<file path="config.mk">
export PLATFORM = asap7
export DESIGN_NAME = pipelined_bk_adder_flat
export DESIGN_NICKNAME = d
export VERILOG_FILES = /design/src/rtl/pipelined_bk_adder_if.sv /design/src/rtl/pipelined_bk_adder.sv /design/src/flat_wrapper.sv
export SDC_FILE = /design/constraint.sdc
export NUM_CORES = 1
export LEC_CHECK = 0
export ABC_AREA = 1
export ABC_CLOCK_PERIOD_IN_PS = 690
export BUFFER_PORTS_ARGS = -buffer_cell BUFx2_ASAP7_75t_R
export CAP_MARGIN = 15
export CORE_AREA = 1 1 21.9 22.1
export CORNER = BC
export CTS_BUF_LIST = BUFx2_ASAP7_75t_R BUFx4_ASAP7_75t_R BUFx8_ASAP7_75t_R
export DETAILED_ROUTE_END_ITERATION = 10
export DIE_AREA = 0 0 22.9 23.1
export GPL_ROUTABILITY_DRIVEN = 0
export PLACE_DENSITY_LB_ADDON = 0.12
export SLEW_MARGIN = 20
export SYNTH_ARGS = -nofsm -noshare
export SYNTH_HDL_FRONTEND = slang
export SYNTH_SLANG_ARGS = --single-unit
</file>
<file path="constraint.sdc">
# times in ps, capacitances in fF
create_clock -name clk -period 690 [get_ports clk]
set_input_delay 103.5 -clock clk [delete_from_list [all_inputs] [get_ports clk]]
set_output_delay 103.5 -clock clk [all_outputs]
set_load 2 [all_outputs]
</file>
<file path="src/rtl/pipelined_bk_adder_if.sv">
// Operand/result handshake bundle for pipelined_bk_adder.
// The ovf signal exists only when BK_OVERFLOW_EN is defined.
interface pipelined_bk_adder_if #(
   parameter int WIDTH = 64
);
   logic             in_valid;
   logic             in_ready;
   logic [WIDTH-1:0] A;
   logic [WIDTH-1:0] B;
   logic             Cin;
   logic             sub;
   logic             out_valid;
   logic             out_ready;
   logic [WIDTH-1:0] Sum;
   logic             Cout;
`ifdef BK_OVERFLOW_EN
   logic             ovf;

   modport master (
      output in_valid, A, B, Cin, sub, out_ready,
      input  in_ready, out_valid, Sum, Cout, ovf
   );

   modport slave (
      input  in_valid, A, B, Cin, sub, out_ready,
      output in_ready, out_valid, Sum, Cout, ovf
   );
`else
   modport master (
      output in_valid, A, B, Cin, sub, out_ready,
      input  in_ready, out_valid, Sum, Cout
   );

   modport slave (
      input  in_valid, A, B, Cin, sub, out_ready,
      output in_ready, out_valid, Sum, Cout
   );
`endif
endinterface

</file>
<file path="src/rtl/pipelined_bk_adder.sv">
// Brent-Kung prefix adder split over STAGES elastic pipeline stages with valid/ready flow control.
// Define BK_OVERFLOW_EN to add the pipelined signed-overflow output ovf.
module pipelined_bk_adder #(
   parameter int WIDTH  = 64,
   parameter int STAGES = 2
) (
   input logic                 clk,
   input logic                 rst,
   pipelined_bk_adder_if.slave bus
);
   localparam int LOGW   = $clog2(WIDTH);
   localparam int LEVELS = 2 * LOGW - 1;

   typedef struct packed {
      logic [WIDTH-1:0] g;
      logic [WIDTH-1:0] p;
      logic [WIDTH-1:0] hs;
      logic             cin;
   } stage_t;

   // Last prefix level finished by stage k; earlier stages absorb the remainder.
   function automatic int stage_end(input int k);
      int base;
      int ext;
      base = LEVELS / STAGES;
      ext  = LEVELS % STAGES;
      return (k + 1) * base + (((k + 1) < ext) ? (k + 1) : ext);
   endfunction

   // One Brent-Kung level: 1..LOGW is the up-sweep, the rest the down-sweep.
   function automatic logic [2*WIDTH-1:0] bk_level(input int lvl,
                                                   input logic [WIDTH-1:0] g,
                                                   input logic [WIDTH-1:0] p);
      logic [WIDTH-1:0] g_n;
      logic [WIDTH-1:0] p_n;
      logic [LOGW-1:0]  j;
      int               span;
      bit               hit;
      g_n = g;
      p_n = p;
      for (int i = 0; i < WIDTH; i++) begin
         hit = 1'b0;
         j   = '0;
         if (lvl <= LOGW) begin
            span = 1 << lvl;
            if (((i + 1) % span) == 0) begin
               hit = 1'b1;
               j   = LOGW'(i - span / 2);
            end
         end else begin
            span = 1 << (LEVELS - lvl);
            if ((((i + 1) % (2 * span)) == span) && (i >= 2 * span)) begin
               hit = 1'b1;
               j   = LOGW'(i - span);
            end
         end
         if (hit) begin
            g_n[i] = g[i] | (p[i] & g[j]);
            p_n[i] = p[i] & p[j];
         end
      end
      return {g_n, p_n};
   endfunction

   logic [STAGES:0]   load;
   logic [STAGES-1:0] vld_p;
   logic [STAGES-1:0] take_v;
   logic [WIDTH-1:0]  bb;
   stage_t            lvl0;
   logic [WIDTH-1:0]  sum_d;
   logic              cout_d;
   logic [WIDTH-1:0]  sum_q;
   logic              cout_q;
`ifdef BK_OVERFLOW_EN
   logic              ovf_d;
   logic              ovf_q;
`endif

   // Carry-in is folded into bit 0's generate so every prefix G[i] is the carry out of bit i.
   always_comb begin
      bb       = bus.sub ? ~bus.B : bus.B;
      lvl0.g   = bus.A & bb;
      lvl0.p   = bus.A ^ bb;
      lvl0.hs  = bus.A ^ bb;
      lvl0.cin = bus.Cin;
      lvl0.g[0] = lvl0.g[0] | (lvl0.p[0] & bus.Cin);
   end

   // A stage loads when empty or when its content moves on this same edge.
   always_comb begin
      load = '0;
      load[STAGES] = bus.out_ready;
      for (int k = STAGES - 1; k >= 0; k--) begin
         load[k] = !vld_p[k] || load[k+1];
      end
   end

   always_ff @(posedge clk or posedge rst) begin
      if (rst) begin
         vld_p <= '0;
      end else begin
         for (int k = 0; k < STAGES; k++) begin
            if (load[k]) vld_p[k] <= take_v[k];
         end
      end
   end

   for (genvar k = 0; k < STAGES; k++) begin : g_stage
      localparam int LO = (k == 0) ? 0 : stage_end(k - 1);
      localparam int HI = stage_end(k);
      stage_t d_in;

      if (k == 0) begin : g_src
         assign d_in      = lvl0;
         assign take_v[k] = bus.in_valid;
      end else begin : g_src
         assign d_in      = g_stage[k-1].g_reg.q_p;
         assign take_v[k] = vld_p[k-1];
      end

      if (k < STAGES - 1) begin : g_reg
         stage_t d_out;
         stage_t q_p;

         always_comb begin
            d_out = d_in;
            for (int l = LO + 1; l <= HI; l++) begin
               {d_out.g, d_out.p} = bk_level(l, d_out.g, d_out.p);
            end
         end

         // ---- register boundary after prefix level HI ----
         always_ff @(posedge clk or posedge rst) begin
            if (rst) begin
               q_p <= '0;
            end else if (load[k] && take_v[k]) begin
               q_p <= d_out;
            end
         end
      end else begin : g_out
         logic [WIDTH-1:0] g;
         logic [WIDTH-1:0] p;

         always_comb begin
            g = d_in.g;
            p = d_in.p;
            for (int l = LO + 1; l <= HI; l++) begin
               {g, p} = bk_level(l, g, p);
            end
         end

         assign sum_d  = d_in.hs ^ {g[WIDTH-2:0], d_in.cin};
         assign cout_d = g[WIDTH-1];
`ifdef BK_OVERFLOW_EN
         assign ovf_d  = g[WIDTH-1] ^ g[WIDTH-2];
`endif
      end
   end

   // ---- output register boundary ----
   always_ff @(posedge clk or posedge rst) begin
      if (rst) begin
         sum_q  <= '0;
         cout_q <= 1'b0;
`ifdef BK_OVERFLOW_EN
         ovf_q  <= 1'b0;
`endif
      end else if (load[STAGES-1] && take_v[STAGES-1]) begin
         sum_q  <= sum_d;
         cout_q <= cout_d;
`ifdef BK_OVERFLOW_EN
         ovf_q  <= ovf_d;
`endif
      end
   end

   assign bus.in_ready  = load[0];
   assign bus.out_valid = vld_p[STAGES-1];
   assign bus.Sum       = sum_q;
   assign bus.Cout      = cout_q;
`ifdef BK_OVERFLOW_EN
   assign bus.ovf       = ovf_q;
`endif

endmodule

</file>
<file path="src/flat_wrapper.sv">
// flat-port wrapper written by rule: the top's interface ports become plain ports
module pipelined_bk_adder_flat 
#(
   parameter int WIDTH  = 64,
   parameter int STAGES = 2
)
  (clk, rst, bus_in_valid, bus_A, bus_B, bus_Cin, bus_sub, bus_out_ready, bus_in_ready, bus_out_valid, bus_Sum, bus_Cout);
  pipelined_bk_adder_if #(.WIDTH(WIDTH)) bus_i ();
  input logic clk;
  input logic rst;
  input wire logic [$bits(bus_i.in_valid)-1:0] bus_in_valid;
  input wire logic [$bits(bus_i.A)-1:0] bus_A;
  input wire logic [$bits(bus_i.B)-1:0] bus_B;
  input wire logic [$bits(bus_i.Cin)-1:0] bus_Cin;
  input wire logic [$bits(bus_i.sub)-1:0] bus_sub;
  input wire logic [$bits(bus_i.out_ready)-1:0] bus_out_ready;
  output wire logic [$bits(bus_i.in_ready)-1:0] bus_in_ready;
  output wire logic [$bits(bus_i.out_valid)-1:0] bus_out_valid;
  output wire logic [$bits(bus_i.Sum)-1:0] bus_Sum;
  output wire logic [$bits(bus_i.Cout)-1:0] bus_Cout;
  assign bus_i.in_valid = bus_in_valid;
  assign bus_i.A = bus_A;
  assign bus_i.B = bus_B;
  assign bus_i.Cin = bus_Cin;
  assign bus_i.sub = bus_sub;
  assign bus_i.out_ready = bus_out_ready;
  assign bus_in_ready = bus_i.in_ready;
  assign bus_out_valid = bus_i.out_valid;
  assign bus_Sum = bus_i.Sum;
  assign bus_Cout = bus_i.Cout;
  pipelined_bk_adder #(.WIDTH(WIDTH), .STAGES(STAGES)) u_core (.clk(clk), .rst(rst), .bus(bus_i));
endmodule
</file>
---- After elaboration in Yosys (flattened, before gate mapping) ----
Cells that the tools add are included.
W data, S select, Z words.
word-level totals
  flip-flop bits (word level) ............. 259
  output and inout port bits .............. 67
  logic and storage cells ................. 323
  input port bits ......................... 134
operators by class
  bitwise gates (word level) .............. 308
  reduce and logical (&&, ||, !) cells .... 6
  muxes and demuxes ....................... 1
operators with widths
  cell                 count
  $and A1 B1 Y1        183
  $xor A64 B64 Y64     2
  $or A1 B1 Y1         121
  $and A64 B64 Y64     1
  $mux W64             1
  $not A64 Y64         1
  $logic_and A1 B1 Y1  2
  $logic_not A1 Y1     2
  $logic_or A1 B1 Y1   2

---- Logic depth before layout (Yosys ltp) ----
Gate-level depths: netlist of run 1.
  depth after elaboration ................. 17
  gate-level depth with buffers ........... 12
  gate-level depth less buffers ........... 10

---- Least setup slack after synthesis of run 1 ----
No wires, ideal clock.
  path type ............................... input to register
  start point ............................. in bus_sub
  end point ............................... reg u_core.g_stage[0].g_reg.q_p (netlist bit u_core.cout_d)
  path buffers ............................ 2
  required time ........................... 675.1 ps
  library setup time ...................... 14.9 ps
  arrival time ............................ 266.7 ps
  slack ................................... 408.4 ps
  stages on the path ...................... 11
  cell sequence ........................... BUFx12f > BUFx12f > XOR2x2 > XNOR2x2 > NOR2x1 > OAI21x1 > AOI21x1 > OAI21x1 > AOI21x1 > OAI21x1 > NAND2x2
on the way
  word-level cells in the longest chain between the ends .. 16
  elaborated cells between the ends (all ways) .. 188
  classes of those cells .................. mux: 1; bitwise: 187
ends and longest elaborated chain
  element                 line                       source
  start: declaration      flat_wrapper.sv:15         input wire logic [$bits(bus_i.sub)-1:0] bus_sub;
  $mux W64 *              pipelined_bk_adder.sv:81   bb = bus.sub ? ~bus.B : bus.B;
  $xor A64 B64 Y64        pipelined_bk_adder.sv:83   lvl0.p = bus.A ^ bb;
  $and A1 B1 Y1           pipelined_bk_adder.sv:86   lvl0.g[0] = lvl0.g[0] | (lvl0.p[0] & bus.Cin);
  $or A1 B1 Y1            pipelined_bk_adder.sv:86
  $and A1 B1 Y1           pipelined_bk_adder.sv:58   g_n[i] = g[i] | (p[i] & g[j]);
  $or A1 B1 Y1            pipelined_bk_adder.sv:58
  $and A1 B1 Y1           pipelined_bk_adder.sv:58
  $or A1 B1 Y1            pipelined_bk_adder.sv:58
  $and A1 B1 Y1           pipelined_bk_adder.sv:58
  $or A1 B1 Y1            pipelined_bk_adder.sv:58
  $and A1 B1 Y1           pipelined_bk_adder.sv:58
  $or A1 B1 Y1            pipelined_bk_adder.sv:58
  $and A1 B1 Y1           pipelined_bk_adder.sv:58
  $or A1 B1 Y1            pipelined_bk_adder.sv:58
  $and A1 B1 Y1           pipelined_bk_adder.sv:58
  $or A1 B1 Y1 *          pipelined_bk_adder.sv:58
  end signal: assignment  pipelined_bk_adder.sv:137  q_p <= d_out;
  end: declaration        pipelined_bk_adder.sv:123  stage_t q_p;
Every way passes the cells marked *; elsewhere a longest branch is shown, timed or not.
A chain may end at the register's enable or synchronous reset.

---- Final worst setup path of run 1 ----
  start point ............................. in bus_in_valid
  end point ............................... reg u_core.g_stage[0].g_reg.q_p (netlist bit u_core.cout_d)
on the way
  word-level cells in the longest chain between the ends .. 1
ends and longest elaborated chain
  element              line                       source
  start: declaration   flat_wrapper.sv:11         input wire logic [$bits(bus_i.in_valid)-1:0] bus_in_valid;
  $logic_and A1 B1 Y1  pipelined_bk_adder.sv:136  end else if (load[k] && take_v[k]) begin
Every way passes these cells.

==> flow_summary.ini, run 1 <==
[outcome]
outcome = finished clean

[route]
routed_wl_um = 3880
drc = 0
wl_per_cell_um = 2.07
via_count = 12500
ant_nets = 0
first_iter_violations = 248
via_per_inst = 6.66
drt_pass1_iterations = 4

[global_route]
grt_pass1_vias = 11900
grt_use_total_pct = 8.82
grt_max_degree = 104
grt-ovfl-total = 0
grt_pass1_wl_um = 6110

[power_and_ir_drop]
cellPowerDensity_nw_per_um2 = 7530
p_total_uw = 1700
p_leak_uw = 0.111
ir_drop_v = 0.00203

[placement]
place_ws_ps = 265
place_area_um2 = 218
portBuffers = 200
place_hpwl_um = 2720

[layout]
design_area_um2 = 226
n_antenna_cell = 0
syn_to_final_growth_pct = 16.5
drive_gt1_share_pct = 31.1
nNetsFinal = 1831

[clock_tree]
cts_buffers = 27
cts_tree = done
clkTransAtPathRegs_ps = 12
cts-resized-gates = 0
clock-sinks = 222
root_buffer = BUFx4
post-cts-setup-buffer-count = 0
holdBufCountCts = 0
insertion_delay_ps = 75
clk_path_buf_depth = 3
htree_levels = 1

[sta]
fin_tns_setup_ps = 0
final_max_slew_viol_count = 0
tightest_slew_ps = 217
grt_setup_unrepaired = no
setup_viol = 0
fin_skew_ps = 5.44
period_share_pct = 55.1
hold_viol = 0
relSlewSlack_pct = 32.3
finalCriticalPeriod_ps = 380
fin_ws_ps = 310
fmax_mhz = 2630

[critical_path]
reg2reg_slack_ps = 347
critPathRequiredTime_ps = 747
cp-end-kind = flip-flop
critPathMaxFanout = 69
startpoint_type = input pin
worstPathArrival_ps = 437
critPathKind = in -> reg

[floorplanning]
io_pins = 201
core_um2 = 433
die_height_um = 23.1
start_util_pct = 44.7
die_area_um2 = 529
die_w_um = 22.9
rows = 77

[synth]
ys_seq_area_share_pct = 43.4
syn_inst = 1297
synthArstFlopShare_pct = 100
yosysWarnings = 1
ys.flop_type = DFFASRHQNx1
synth_seq_cells = 222
synth_cell_type_count = 27
synth_area_per_cell_um2 = 0.149
syn_area_um2 = 194

[hold_path]
hp-class = reg -> reg

[flow_run]
maxCapViolCount = 0
## cell type report
class | count | area (um2)
clock buffers | 46 | 6.81
clock inverters | 4 | 0.306
fillers | 2350 | 208
inverters | 123 | 5.48
multi-input cells | 888 | 98.5
flip-flops and latches | 222 | 84.2
well taps | 154 | 4.49
tie cells | 222 | 9.71
repair buffers | 213 | 16.4
## final timing paths
kind,cells past startpoint,to,from
max,11,u_core.cout_d$_DFFE_PP0P_,bus_in_valid
min,1,u_core.bus.Sum[24]$_DFFE_PP0P_,u_core.bus.Sum[24]$_DFFE_PP0P_
max reg2reg,11,u_core.cout_d$_DFFE_PP0P_,u_core.vld_p[1]$_DFFE_PP0P_
min reg2reg,1,u_core.bus.Sum[24]$_DFFE_PP0P_,u_core.bus.Sum[24]$_DFFE_PP0P_
max in group asynchronous,3,u_core.g_stage[0].g_reg.q_p[9]$_DFFE_PP0P_,rst
min in group asynchronous,2,u_core.bus.Sum[41]$_DFFE_PP0P_,rst
## state kept, by name, summed over array words and instances (netlist names)
register,cells
u_core.g_stage.g_reg.q_p,154
u_core.bus.Sum,64
u_core.vld_p,2
u_core.bus.Cout,1
u_core.cout_d,1
## placed cells by master, fill, tap and decap left out
cell	netlist	final
MAJx2	9	9
BUFx8	0	33
BUFx6f	0	7
NOR2x1	146	145
BUFx16f	0	1
TIEHIx1	1	222
INVx1	120	118
INVx3	0	4
NAND2x2	13	14
BUFx4	0	3
AND2x4	1	2
NAND2x1	83	82
BUFx3	0	5
NOR2x2	14	15
AO21x1	204	204
AOI21x1	27	27
OAI22x1	1	1
XNOR2x2	39	39
XOR2x1	32	32
OAI21x1	103	103
OA21x2	81	81
AO22x1	19	19
XOR2x2	84	84
OR2x2	3	3
AND2x2	19	18
DFFASRHQNx1	222	222
INVx2	3	4
XNOR2x1	8	8
NAND3x1	1	1
BUFx2	55	210
NAND3x2	1	1
INVx5	0	1
## layer usage
layer,routed length [um],track usage [%],vias to the layer above
M7,0,0,-
M6,0,0,0
M5,159,2.39,0
M4,307,2.45,145
M3,1900,18.2,552
M2,1520,20.2,7062
M1,-,-,4705
## cells by family after synthesis
kind of cell               Yosys count  share of synthesized area (%)
AOI/OAI and AO/OA                  435                           22.6
buffers and inverters              186                           5.87
DFF                                222                           43.4
xor gates and xnor gates           163                           13.8
and+or+nand+nor                    281                           13.7
other                                1                         0.0226
adders and majority gates            9                          0.609
## critical path, cell delays in order
cell,delay (ps)
BUFx2,11
BUFx3,42
AND2x4,51
BUFx6f,35
BUFx16f,36
AND2x2,31
OAI21x1,7
AOI21x1,9
NAND2x1,13
OAI21x1,11
NAND2x2,11
## report_power, final
part	internal, uW	total, uW	switching, uW
sequential	554	635	81.6
clock	247	427	180
combinational	323	639	315
total	1120	1700	577
## metrics by stage
| stage | cells | util (%) | hold WS (ps) |
|---|---|---|---|
| final | 1872 | 52.1 | 38.0 |
| after global routing | 1872 | 52.1 | 31.7 |
| after CTS | 1871 | 52.0 | 33.9 |
| after detailed placement | 1821 | 50.4 | 38.0 |
| after global placement | 1821 | 50.4 | 37.9 |
| after floorplan | 1518 | - | 36.7 |
## cells in the mapped netlist, types with 27 or more instances
cell type    count  area (um2)
AO21x1         204        17.8
DFFASRHQNx1    222        84.2
NAND2x1         83        7.26
OA21x2          81        8.27
AOI21x1         27        3.15
OAI21x1        103        12.0
NOR2x1         146        12.8
BUFx2           55        4.01
XOR2x1          32        5.60
XNOR2x2         39        6.25
INVx1          120        5.25
XOR2x2          84        13.5
Power figures use the tool's default switching activity.
==> run 2, diff against run 1 <==
ABC_CLOCK_PERIOD_IN_PS = 360   (was 690)
clock period = 360 ps   (was 690 ps; I/O delays follow)
==> flow_summary.ini, run 2 (synthesis results as in run 1) <==
[critical_path]
worstPathArrival_ps = 267
startpoint_type = flip-flop
crit_slowest_cell = BUFx3
critPathRequiredTime_ps = 306
cp-end-kind = output pin
critPathMaxFanout = 68
path_cells = NOR2x1, NAND2x2, BUFx3, BUFx2
crit_family = buffers and inverters
critPathKind = reg -> out
critPathMaxStageDelay_ps = 63
path_buf_inv = 2

[power_and_ir_drop]
p_total_uw = 3160
ir_drop_v = 0.00464
cellPowerDensity_nw_per_um2 = 13900
p_leak_uw = 0.112

[floorplanning]
start_util_pct = 44.7
die_area_um2 = 529
die_height_um = 23.1
rows = 77
core_um2 = 433
die_w_um = 22.9
io_pins = 201

[layout]
largest_register = u_core.g_stage.g_reg.q_p
drive_gt1_share_pct = 32.1
n_antenna_cell = 0
layout.cells.most_common_list = BUFx2, DFFASRHQNx1, TIEHIx1, AO21x1, NOR2x1
layout_commonest_cell = BUFx2
largest_reg_flops = 154
syn_to_final_growth_pct = 17.3
nNetsFinal = 1869

[sta]
fin_skew_ps = 4.37
final_max_slew_viol_count = 0
hold_viol = 0
fmax_mhz = 3120
setup_viol = 0
grt_setup_unrepaired = no
tightest_slew_ps = 157
relSlewSlack_pct = 50.8
hold_ws_ps = 6.27
period_share_pct = 89.0
fin_tns_setup_ps = 0
finalCriticalPeriod_ps = 321

[clock_tree]
htree_levels = 1
cts-resized-gates = 0
holdBufCountCts = 25
clock-sinks = 222
cts_tree = done
cts_buffers = 27
insertion_delay_ps = 73
clkTransAtPathRegs_ps = 11
clk_path_buf_depth = 3
root_buffer = BUFx4
post-cts-setup-buffer-count = 0

[hold_path]
hp-class = in -> reg

[route]
wl_per_cell_um = 2.08
drt_pass1_iterations = 3
via_per_inst = 6.61
ant_nets = 0
via_count = 12600
routed_wl_um = 3950
first_iter_violations = 186
drc = 0

[global_route]
grt_max_degree = 69
grt_pass1_wl_um = 6160
grt-ovfl-total = 0
grt_use_total_pct = 8.98
grt_pass1_vias = 11800

[flow_run]
maxCapViolCount = 0

[placement]
place_hpwl_um = 2850
portBuffers = 200

[outcome]
outcome = finished clean
-- run 2: final timing paths --
| check | end | cells after the start | from | slack, ps |
|---|---|---|---|---|
| worst max-delay path | bus_in_ready | 4 | u_core.vld_p[1]$_DFFE_PP0P_ | 39 |
| worst min-delay path | u_core.g_stage[0].g_reg.q_p[20]$_DFFE_PP0P_ | 3 | bus_A[19] | 6 |
| worst max register to register | u_core.bus.Sum[63]$_DFFE_PP0P_ | 9 | u_core.g_stage[0].g_reg.q_p[160]$_DFFE_PP0P_ | 126 |
| worst min register to register | u_core.bus.Sum[28]$_DFFE_PP0P_ | 1 | u_core.bus.Sum[28]$_DFFE_PP0P_ | 38 |
| max in group asynchronous | u_core.g_stage[0].g_reg.q_p[138]$_DFFE_PP0P_ | 5 | rst | 269 |
| min in group asynchronous | u_core.bus.Sum[40]$_DFFE_PP0P_ | 4 | rst | 8 |
-- run 2: power breakdown --
part	leakage, uW	switching [uW]	internal, uW
Clock	0.00473	320	388
Sequential	0.0252	159	1060
Combinational	0.0819	603	627
Total	0.112	1080	2080
-- run 2: through the flow --
stage | worst slack, ps | utilization, % | cell area, um2 | std cells
4_1_cts | 33.6 | 52.4 | 227 | 1896
3_5_place_dp | 54.5 | 50.7 | 220 | 1832
3_3_place_gp | 57.0 | 50.7 | 220 | 1832
6_report | 39.5 | 52.5 | 227 | 1899
5_1_grt | 21.1 | 52.5 | 227 | 1899
2_1_floorplan | 99.9 | - | 204 | 1518
-- run 2: worst register-to-register path, delay by kind of cell, from the launching register on --
family                    cells  stage delay (ps)
AOI/OAI and AO/OA             6               99
xor gates and xnor gates      1               23
buffers and inverters         2               34
DFF                           1               63
-- run 2: layout make-up --
class                           count  area [um2]
Timing Repair Buffer              251        19.4
Multi-Input combinational cell    888        98.5
Inverter                          123        5.50
Tap cell                          154        4.49
Sequential cell                   222        84.2
Fill cell                        2282         206
Tie cell                          222        9.71
Clock inverter                      1      0.0729
Clock buffer                       38        5.61
-- run 2: routing by layer --
layer	part of all wire, %	wire length (um)	global-route usage, %	vias to the layer above
M7	0	0	0	-
M6	0	0	0	0
M5	4.0	158	2.45	0
M4	7.8	308	2.06	151
M3	48	1900	18.0	598
M2	40	1590	21.5	7036
M1	-	-	-	4770
==> run 3, diff against run 2 <==
PLACE_DENSITY = 0.76   (was default)
PLACE_DENSITY_LB_ADDON = default   (was 0.12)
==> flow_summary.ini, run 3 (synthesis results as in run 1) <==
[sta]
relSlewSlack_pct = 31.3
setup_viol = 0
fmax_mhz = 3150
tightest_slew_ps = 220
period_share_pct = 88.2
grt_setup_unrepaired = no
final_max_slew_viol_count = 0
finalCriticalPeriod_ps = 317
fin_tns_setup_ps = 0
fin_ws_ps = 42.5
fin_skew_ps = 6.02
hold_viol = 0

[critical_path]
critPathRequiredTime_ps = 306
reg2reg_slack_ps = 114
r2r_end = u_core.cout_d$_DFFE_PP0P_
worst-path-stages = 4
critPathKind = reg -> out
worstPathArrival_ps = 263
crit_slowest_cell = BUFx3
crit_family = buffers and inverters
path_cells = NOR2x1, NAND2x2, BUFx3, BUFx2
startpoint_type = flip-flop
critPathMaxStageDelay_ps = 63
rr_startpoint = u_core.vld_p[1]$_DFFE_PP0P_
cp-end-kind = output pin
r2r_cells = 10
worstSetupEndpoint = bus_in_ready
crit_start = u_core.vld_p[1]$_DFFE_PP0P_
critPathMaxFanout = 68
path_buf_inv = 2

[layout]
largest_register = u_core.g_stage.g_reg.q_p
nNetsFinal = 1865
design_area_um2 = 228
syn_to_final_growth_pct = 17.4
n_antenna_cell = 0
largest_reg_flops = 154
layout.cells.most_common_list = BUFx2, DFFASRHQNx1, TIEHIx1, AO21x1, NOR2x1
drive_gt1_share_pct = 32.2
layout_commonest_cell = BUFx2

[power_and_ir_drop]
ir_drop_v = 0.00427
cellPowerDensity_nw_per_um2 = 14100
p_leak_uw = 0.112

[route]
m2Wirelength_um = 1480
wl_m4_um = 321
ant_nets = 0
via_per_inst = 6.72
wl_m3_um = 1950
first_iter_violations = 177
drc = 0
wl_per_cell_um = 2.06
drt_pass1_iterations = 4
via_count = 12800
routed_wl_um = 3920

[placement]
place_ws_ps = 73.7
place_area_um2 = 219
portBuffers = 200
place_hpwl_um = 2830

[floorplanning]
die_w_um = 22.9
die_area_um2 = 529
rows = 77
io_pins = 201
start_util_pct = 44.7
core_um2 = 433
die_height_um = 23.1

[global_route]
grt_pass1_vias = 12200
grt_use_total_pct = 8.91
grt_pass1_wl_um = 6210
grt_max_degree = 101
grt-ovfl-total = 0

[hold_path]
hp-class = in -> async

[clock_tree]
post-cts-setup-buffer-count = 0
clkTransAtPathRegs_ps = 12
insertion_delay_ps = 75
cts-resized-gates = 0
holdBufCountCts = 19
clk_path_buf_depth = 3
htree_levels = 1
cts_tree = done
clock-sinks = 222
root_buffer = BUFx4
cts_buffers = 27

[outcome]
outcome = finished clean

[flow_run]
maxCapViolCount = 0
==> run 3: final cells by class <==
class | count | area [um2]
clock inverters | 2 | 0.146
clock buffers | 42 | 6.31
tie cells | 222 | 9.71
well taps | 154 | 4.49
flip-flops and latches | 222 | 84.2
repair buffers | 247 | 18.9
multi-input cells | 888 | 98.5
fillers | 2193 | 206
inverters | 123 | 5.50
==> run 3: power by group <==
group	switching [uW]	internal (uW)	total, uW
clock network	331	438	769
registers	158	1060	1220
logic	606	625	1230
total	1100	2120	3220
==> run 3: worst min-delay path by stage <==
stage | start | to | slack, ps | cells past startpoint
after detailed placement | u_core.g_stage[0].g_reg.q_p[100]$_DFFE_PP0P_ | u_core.g_stage[0].g_reg.q_p[100]$_DFFE_PP0P_ | 38 | 1
after CTS | bus_A[27] | u_core.g_stage[0].g_reg.q_p[28]$_DFFE_PP0P_ | 0.02 | 3
after floorplan | u_core.g_stage[0].g_reg.q_p[100]$_DFFE_PP0P_ | u_core.g_stage[0].g_reg.q_p[100]$_DFFE_PP0P_ | 37 | 1
after global routing | bus_A[27] | u_core.g_stage[0].g_reg.q_p[28]$_DFFE_PP0P_ | 0.2 | 3
after global placement | u_core.g_stage[0].g_reg.q_p[100]$_DFFE_PP0P_ | u_core.g_stage[0].g_reg.q_p[100]$_DFFE_PP0P_ | 38 | 1
final | rst | u_core.bus.Sum[30]$_DFFE_PP0P_ | 0.04 | 2
==> run 3: worst register-to-register path, stage delays in order, from the launching register on <==
cell and delay [ps]:
DFFASRHQNx1 50, NOR2x1 26, NAND2x2 14, AND2x4 19, BUFx3 37, NAND3x2 24
NOR2x1 14, NAND2x1 13, NOR2x1 12, OAI21x1 13, NAND2x2 8
==> run 3: through the flow <==
| stage | power [uW] | hold slack, ps | instances | util [%] |
|---|---|---|---|---|
| floorplan | 2220 | 36.7 | 1518 | - |
| global placement | 2450 | 37.7 | 1831 | 50.6 |
| detailed placement | 2470 | 38.0 | 1831 | 50.6 |
| CTS | 3230 | 0.0212 | 1894 | 52.4 |
| global route | 3330 | 0.166 | 1900 | 52.5 |
| finish | 3220 | 0.0353 | 1900 | 52.5 |
==> run 3: layer usage <==
layer	track usage, %	vias up	part of all wire, %
M1	-	4765	-
M2	20.4	7187	38
M3	18.5	658	50
M4	1.90	151	8.2
M5	2.68	0	4.4
M6	0	0	0
M7	0	-	0
